<file path="src/rtl/sat_cnt.sv">
// Saturating event counter with synchronous clear; a clear coinciding
// with an event leaves the count at one so that event is not lost.
module sat_cnt #(
  parameter int W = 16
) (
  input  logic         clk,
  input  logic         rst,
  input  logic         inc,
  input  logic         clr,
  output logic [W-1:0] cnt
);

  localparam logic [W-1:0] CNT_MAX = {W{1'b1}};

  // Count events, sticking at all-ones; clear wins over plain counting.
  always_ff @(posedge clk) begin
    if (rst) begin
      cnt <= '0;
    end else if (clr) begin
      cnt <= inc ? W'(1) : '0;
    end else if (inc && (cnt != CNT_MAX)) begin
      cnt <= cnt + W'(1);
    end
  end

endmodule

</file>
<file path="config.mk">
export PLATFORM = asap7
export DESIGN_NAME = sat_cnt
export DESIGN_NICKNAME = d
export VERILOG_FILES = /design/src/rtl/sat_cnt.sv
export SDC_FILE = /design/constraint.sdc
export NUM_CORES = 1
export LEC_CHECK = 0
export ABC_CLOCK_PERIOD_IN_PS = 640
export BUFFER_PORTS_ARGS = -buffer_cell BUFx2_ASAP7_75t_R
export CAP_MARGIN = 20
export CORE_MARGIN = 1
export CORE_UTILIZATION = 40
export CORNER = TC
export CTS_CLUSTER_SIZE = 25
export DETAILED_ROUTE_END_ITERATION = 8
export GPL_TIMING_DRIVEN = 0
export REMOVE_ABC_BUFFERS = 1
export SLEW_MARGIN = 20
export SYNTH_ARGS = -nofsm -noshare
export SYNTH_HDL_FRONTEND = slang
export SYNTH_SLANG_ARGS = --single-unit
</file>
<file path="constraint.sdc">
# times in ps, capacitances in fF
create_clock -name clk -period 640 [get_ports clk]
set_input_delay 0 -clock clk [delete_from_list [all_inputs] [get_ports clk]]
set_output_delay 0 -clock clk [all_outputs]
set_load 2 [all_outputs]
</file>
[After elaboration in Yosys (flattened, before gate mapping)]
Index checks and enable logic that the tools add are counted.
Storage, ports and cells
  input bits: 4
  output and inout bits: 16
  logic and storage cells: 8
  bits in registers: 16
Cells by class
  equality and inequality tests: 1
  $add $sub $neg: 1
  multiplexer cells: 3
  reduce and logical (&&, ||, !) cells: 2
Operator list (number)
  $mux 16: 2
  $add 16x1->16 const B: 1
  $ne 16x16->1 const B: 1
  $reduce_bool 2->1: 1
  $logic_and 1x1->1: 1
  $mux 1: 1

[Depth between registers and ports, before layout]
Gate-level depths: netlist of run 1.
  word-level depth: 4
  gate-level depth with buffers: 6

[Worst setup path after synthesis of run 1]
Ideal clock, no wire load.
  kind: register -> register
  start: register cnt[2]
  end: register cnt[1]
  slack: 380.3 ps
  arrival: 239.4 ps
  period minus slack after synthesis: 259.7 ps
  required time: 619.7 ps
  stages on the path, launching flop included: 7
  buffers on the path: 2
  cell sequence: DFFHQNx1 OR5x1 BUFx6f OR4x1 BUFx6f NAND2x2 AND3x2
On the way
  word-level cells in the longest chain between the ends: 3
RTL lines
  from (decl): RTL line 10  | output logic [W-1:0] cnt
  from (signal assigned): RTL line 20  | cnt <= inc ? W'(1) : '0;
  from (signal assigned): RTL line 22  | cnt <= cnt + W'(1);
  $ne 16x16->1: RTL line 21  | end else if (inc && (cnt != CNT_MAX)) begin
  $logic_and 1x1->1: RTL line 21
  $reduce_bool 2->1 (no line)
No other way between the ends.
A chain may end at the register's enable or synchronous reset.

[Worst setup path after layout of run 1]
  start: register cnt[2]
  end: register cnt[0]
Same word-level chain as after synthesis.

==> flow_summary.toml, run 1 <==
[run_status]
status = "complete, no violations"

[detailed_routing]
dr_wl_m3_um = 123
first_pass_iters = 2
num_vias = 1002
drt_wl_total_um = 255
wl_per_cell_um = 1.50
route.detailed.drc = 0
detail-route-antenna-nets = 0
drt_iter0_drc = 13
viasPerCell = 5.89
dr_wl_m4_um = 26
wl_m2_um = 96

[clock_tree]
clkTransAtPathRegs_ps = 28
postCtsSetupRepairBufs = 0
cts-hold-fix-buffers = 4
clk_path_buf_depth = 2
clkSinkCount = 16
numCtsBuffers = 3
cts_resized = 0
clock_latency_ps = 44
cts_tree = "done"
cts_root_buf = "BUFx2"
cts_max_level = 1

[logic_synthesis]
ys_warn_count = 1
mappedNetlistArea_um2 = 13.7
ys_seq_elements = 16
yosysTopAreaCell = "DFFHQNx1"
ys.flop_type = "DFFHQNx1"
synth.area.top_cells = "DFFHQNx1 (34%), OA21x2 (7.4%), AO31x2 (6.8%), INVx1 (6.0%), NOR3x1 (5.8%)"
synth-seq-area-share = 0.339
netlist_instances = 108
synth_cell_types = 24
synthDominantCellAreaShare = 0.339
syn_avg_cell_area_um2 = 0.127
synthArstFlopShare = 0

[worst_setup_path]
startpoint = "cnt[2]"
r2r-start = "cnt[2]"
cp_max_fo = 11
crit_path_start_kind = "flop"
endpoint_kind = "flop"
cp.required_ps = 676
cp_cell_sequence = "OR5x1 > OR4x1 > AOI211x1 > OA21x2 > BUFx2"
cpPeakStageDelay_ps = 84
slowest_stage = "OR4x1"
crit_type = "reg -> reg"
cp.arrival_ps = 345

[finish]
finalInstanceArea_um2 = 16.3
regMostFlops = "cnt"
largestRegisters = "cnt: 16 flops"
finish.utilization = 0.493
antenna_cells = 0
final_common_cell = "BUFx2"
largest_register_ffs = 16
nFillCells = 208
area_growth_pct = 18.5
layout_common_cells = "BUFx2 (26), INVx1 (19), DFFHQNx1 (16)"
drive_above_1_share = 0.406
nets = 134

[sta]
final-hold-violation-count = 0
setup_viol_count_final = 0
maxSlewHeadroom = 0.649
fin_crit_ps = 308
final.period_utilization = 0.482
tightest_slew_ps = 112
hold_ws_ps = 2.27
rsz0062_at_grt = "false"
drv_slew = 0
max_freq_ghz = 3.24
totalNegativeSetupSlack_ps = 0
skew_ps = 3.06

[floorplan]
rows = 21
dieArea_um2 = 61.8
initial_core_util = 0.416
fp.coreArea_um2 = 33.1
ios = 20
die_h_um = 7.86
die_w_um = 7.86

[pwr]
p_leak_nw = 13.9
ir_drop_uv = 1670
powerDensity_nw_per_um2 = 2900

[global_route]
grt_overflow = 0
grt_pass1_wl_um = 427
grt_max_degree = 12
grt_pass1_vias = 1002
grt_use_total = 0.0562

[placement]
portBuffers = 19
place_area_um2 = 15.8
dp_hpwl_um = 193
gp_congestion = 0.495

[min_path]
worst_hold_startpoint = "inc"
min-delay-path-class = "in -> reg"

[job]
maxCapViolations = 0
synthesized netlist by cell type, types with 2 or more instances:
cell      count
NOR3x1        5
AOI21x1       4
BUFx6f        2
OR2x2         4
OA21x2       10
DFFHQNx1     16
AND3x2        3
OA211x2       2
BUFx2         4
OR4x1         5
AO31x2        4
INVx1        19
OR5x1         2
AND3x1        7
AO21x1        2
NOR2x1        5
OR3x1         7
worst paths after layout:
check            end  slack [ps]  depth (start not counted)
min reg2reg  cnt[15]          56                          1
min           cnt[1]           2                          3
max           cnt[0]         332                          5
max reg2reg   cnt[0]         332                          5
power by group:
| part | leakage [nW] | switching, mW | internal (mW) |
|---|---|---|---|
| combinational | 10.2 | 0.00197 | 0.00160 |
| sequential | 3.51 | 0.000210 | 0.0295 |
| clock | 0.205 | 0.00905 | 0.00489 |
metrics by stage:
step | instances | power (mW) | worst slack (ps)
2_1_floorplan | 102 | 0.0330 | 358
3_3_place_gp | 163 | 0.0342 | 338
3_5_place_dp | 163 | 0.0342 | 338
4_1_cts | 170 | 0.0474 | 335
5_1_grt | 170 | 0.0484 | 325
6_report | 170 | 0.0473 | 332
final cells by class:
class                   instances  area, um^2  share of cell area
well taps                      42        1.22              0.0752
repair buffers                 23        1.68               0.103
clock buffers                   3       0.219              0.0134
inverters                      19       0.831              0.0510
flip-flops and latches         16        4.67               0.286
multi-input cells              67        7.67               0.471
cell families after synthesis:
logic type	after synthesis	synth area share
AO/OA/AOI/OAI	25	0.243
buffers and inverters	25	0.103
AND/OR/NAND/NOR	42	0.315
flip-flops	16	0.339
worst max-delay path: cells and delay by family, from the launching register on:
kind	cells	cell delay, ps
buffers and inverters	1	17
AND/OR/NAND/NOR	2	160
AO/OA/AOI/OAI	2	50
flip-flops	1	71
routing by layer:
layer  GRT usage  vias to the layer above  share of wire
M1             -                      415              -
M2         0.120                      524           0.38
M3         0.111                       52           0.48
M4        0.0243                       11           0.10
M5        0.0216                        0          0.035
M6             0                        0              0
M7             0                        -              0
No activity file was read; power rests on OpenSTA's default activity.
==> run 2, diff against run 1 <==
ABC_CLOCK_PERIOD_IN_PS = 260   (was 640)
clock period = 260 ps   (was 640 ps; I/O delays follow)
==> run 2 against run 1 <==
  * Maximum frequency rose by 21%
  * Worst hold slack improved by 0.25 ps
  * First-iteration DRC count rose by 23%
  * Setup slack got worse by 330 ps
  * Critical endpoint is now cnt[10]
  * Largest cell class unchanged
==> flow_summary.toml, run 2 (synthesized netlist as in run 1, its figures left out) <==
[run_status]
status = "complete, no violations"

[pwr]
power_mw = 0.116
ir_drop_uv = 4100
p_leak_nw = 14.9
powerDensity_nw_per_um2 = 6940

[worst_setup_path]
cp.arrival_ps = 285
cp_cell_sequence = "OR5x2 > OR5x1 > OR3x1 > AOI21x1"
r2r-start = "cnt[1]"
cp_top_family = "simple AND/OR/NAND/NOR gates"
endpoint_kind = "flop"
startpoint = "cnt[1]"
cpPeakStageDelay_ps = 73
crit_path_start_kind = "flop"
cp_max_fo = 8
slowest_stage = "OR5x2"
crit_buf_inv = 0
crit_type = "reg -> reg"
cp.required_ps = 290

[clock_tree]
cts_max_level = 1
numCtsBuffers = 3
cts_root_buf = "BUFx2"
clkSinkCount = 16
clkTransAtPathRegs_ps = 28
cts_tree = "done"
clk_path_buf_depth = 2
clock_latency_ps = 43

[global_route]
grt_use_total = 0.0584
grt_pass1_wl_um = 444
grt_use_m2 = 0.125
use_m4 = 0.0243
grt_overflow = 0
grtUsagem3 = 0.116
top_usage_layer = "M2"
grt_pass1_vias = 1031
grt_max_degree = 11

[job]
maxCapViolations = 0

[sta]
totalNegativeSetupSlack_ps = 0
maxSlewHeadroom = 0.776
final-hold-violation-count = 0
drv_slew = 0
tightest_slew_ps = 71.5
max_freq_ghz = 3.92
setup_viol_count_final = 0
worst_slack_ps = 5.16
skew_ps = 3.26
final.period_utilization = 0.980
rsz0062_at_grt = "false"
fin_crit_ps = 255
hold_ws_ps = 2.52

[detailed_routing]
wl_per_cell_um = 1.55
drt_iter0_drc = 16
viasPerCell = 6.05
num_vias = 1053
first_pass_iters = 2
route.detailed.drc = 0
detail-route-antenna-nets = 0
drt_wl_total_um = 269

[floorplan]
rows = 21
ios = 20
initial_core_util = 0.416
die_h_um = 7.86
fp.coreArea_um2 = 33.1
dieArea_um2 = 61.8
die_w_um = 7.86

[finish]
nets = 138
largestRegisters = "cnt: 16 flops"
final_common_cell = "BUFx2"
layout_common_cells = "BUFx2 (25), INVx1 (19), DFFHQNx1 (16)"
drive_above_1_share = 0.447
area_growth_pct = 21.6
nFillCells = 202
largest_register_ffs = 16
antenna_cells = 0
regMostFlops = "cnt"

[placement]
dp_worst_setup_slack_ps = -42.2
gp_congestion = 0.495
portBuffers = 19
dp_hpwl_um = 193

[min_path]
min-delay-path-class = "in -> reg"
worst_hold_startpoint = "inc"
[run 2: cell count changes in the layout (fill, tap and decap cells not counted)]
| cell | before | now |
|---|---|---|
| BUFx3 | 0 | 4 |
| OR4x2 | 1 | 3 |
| BUFx2 | 26 | 25 |
| OR3x1 | 7 | 6 |
| OR3x2 | 0 | 1 |
| OR4x1 | 5 | 4 |
| OR5x1 | 2 | 1 |
| OR5x2 | 0 | 1 |
[run 2: power by group]
part	internal, mW	switching (mW)	leakage [nW]	total [mW]
Combinational	0.00406	0.00514	11.2	0.00921
Clock	0.0120	0.0219	0.205	0.0339
Sequential	0.0727	0.000234	3.51	0.0730
Total	0.0888	0.0273	14.9	0.116
[run 2: area by class of cell]
| cell class | instances | area [um^2] | share of cell area |
|---|---|---|---|
| repair buffers | 26 | 1.95 | 0.117 |
| clock buffers | 3 | 0.219 | 0.0131 |
| flip-flops and latches | 16 | 4.67 | 0.279 |
| well taps | 42 | 1.22 | 0.0732 |
| multi-input cells | 68 | 7.83 | 0.468 |
| inverters | 19 | 0.831 | 0.0497 |
[run 2: tightest hold or removal path: stages]
cell    delay, ps
BUFx2          25
AO31x2         22
AND3x2         16
[run 2: per-stage QoR]
step | cells | area (um^2) | util
after floorplan | 102 | 13.2 | -
after global placement | 163 | 15.8 | 0.477
after detailed placement | 163 | 15.8 | 0.477
after CTS | 173 | 16.6 | 0.503
after global routing | 174 | 16.7 | 0.506
final | 174 | 16.7 | 0.506
[run 2: final timing paths]
check | to | slack [ps] | cells past startpoint
hold reg to reg | cnt[15] | 56 | 1
hold / removal | cnt[1] | 3 | 3
setup reg to reg | cnt[10] | 5 | 4
setup / recovery | cnt[10] | 5 | 4
[run 2: repair_timing]
item                                   CTS  global route
setup buffers                            3             1
gates cloned                             1             0
pin swaps                                1             1
endpoints found under the hold margin    5             0
resized for setup                        3             1
setup endpoints to repair               11             4
hold buffers                             3             0
[run 2: routing by layer]
| metal | share of wire | routed length [um] |
|---|---|---|
| M3 | 0.48 | 130 |
| M4 | 0.10 | 27 |
| M2 | 0.38 | 103 |
| M5 | 0.026 | 7 |
| M7 | 0 | 0 |
| M6 | 0 | 0 |
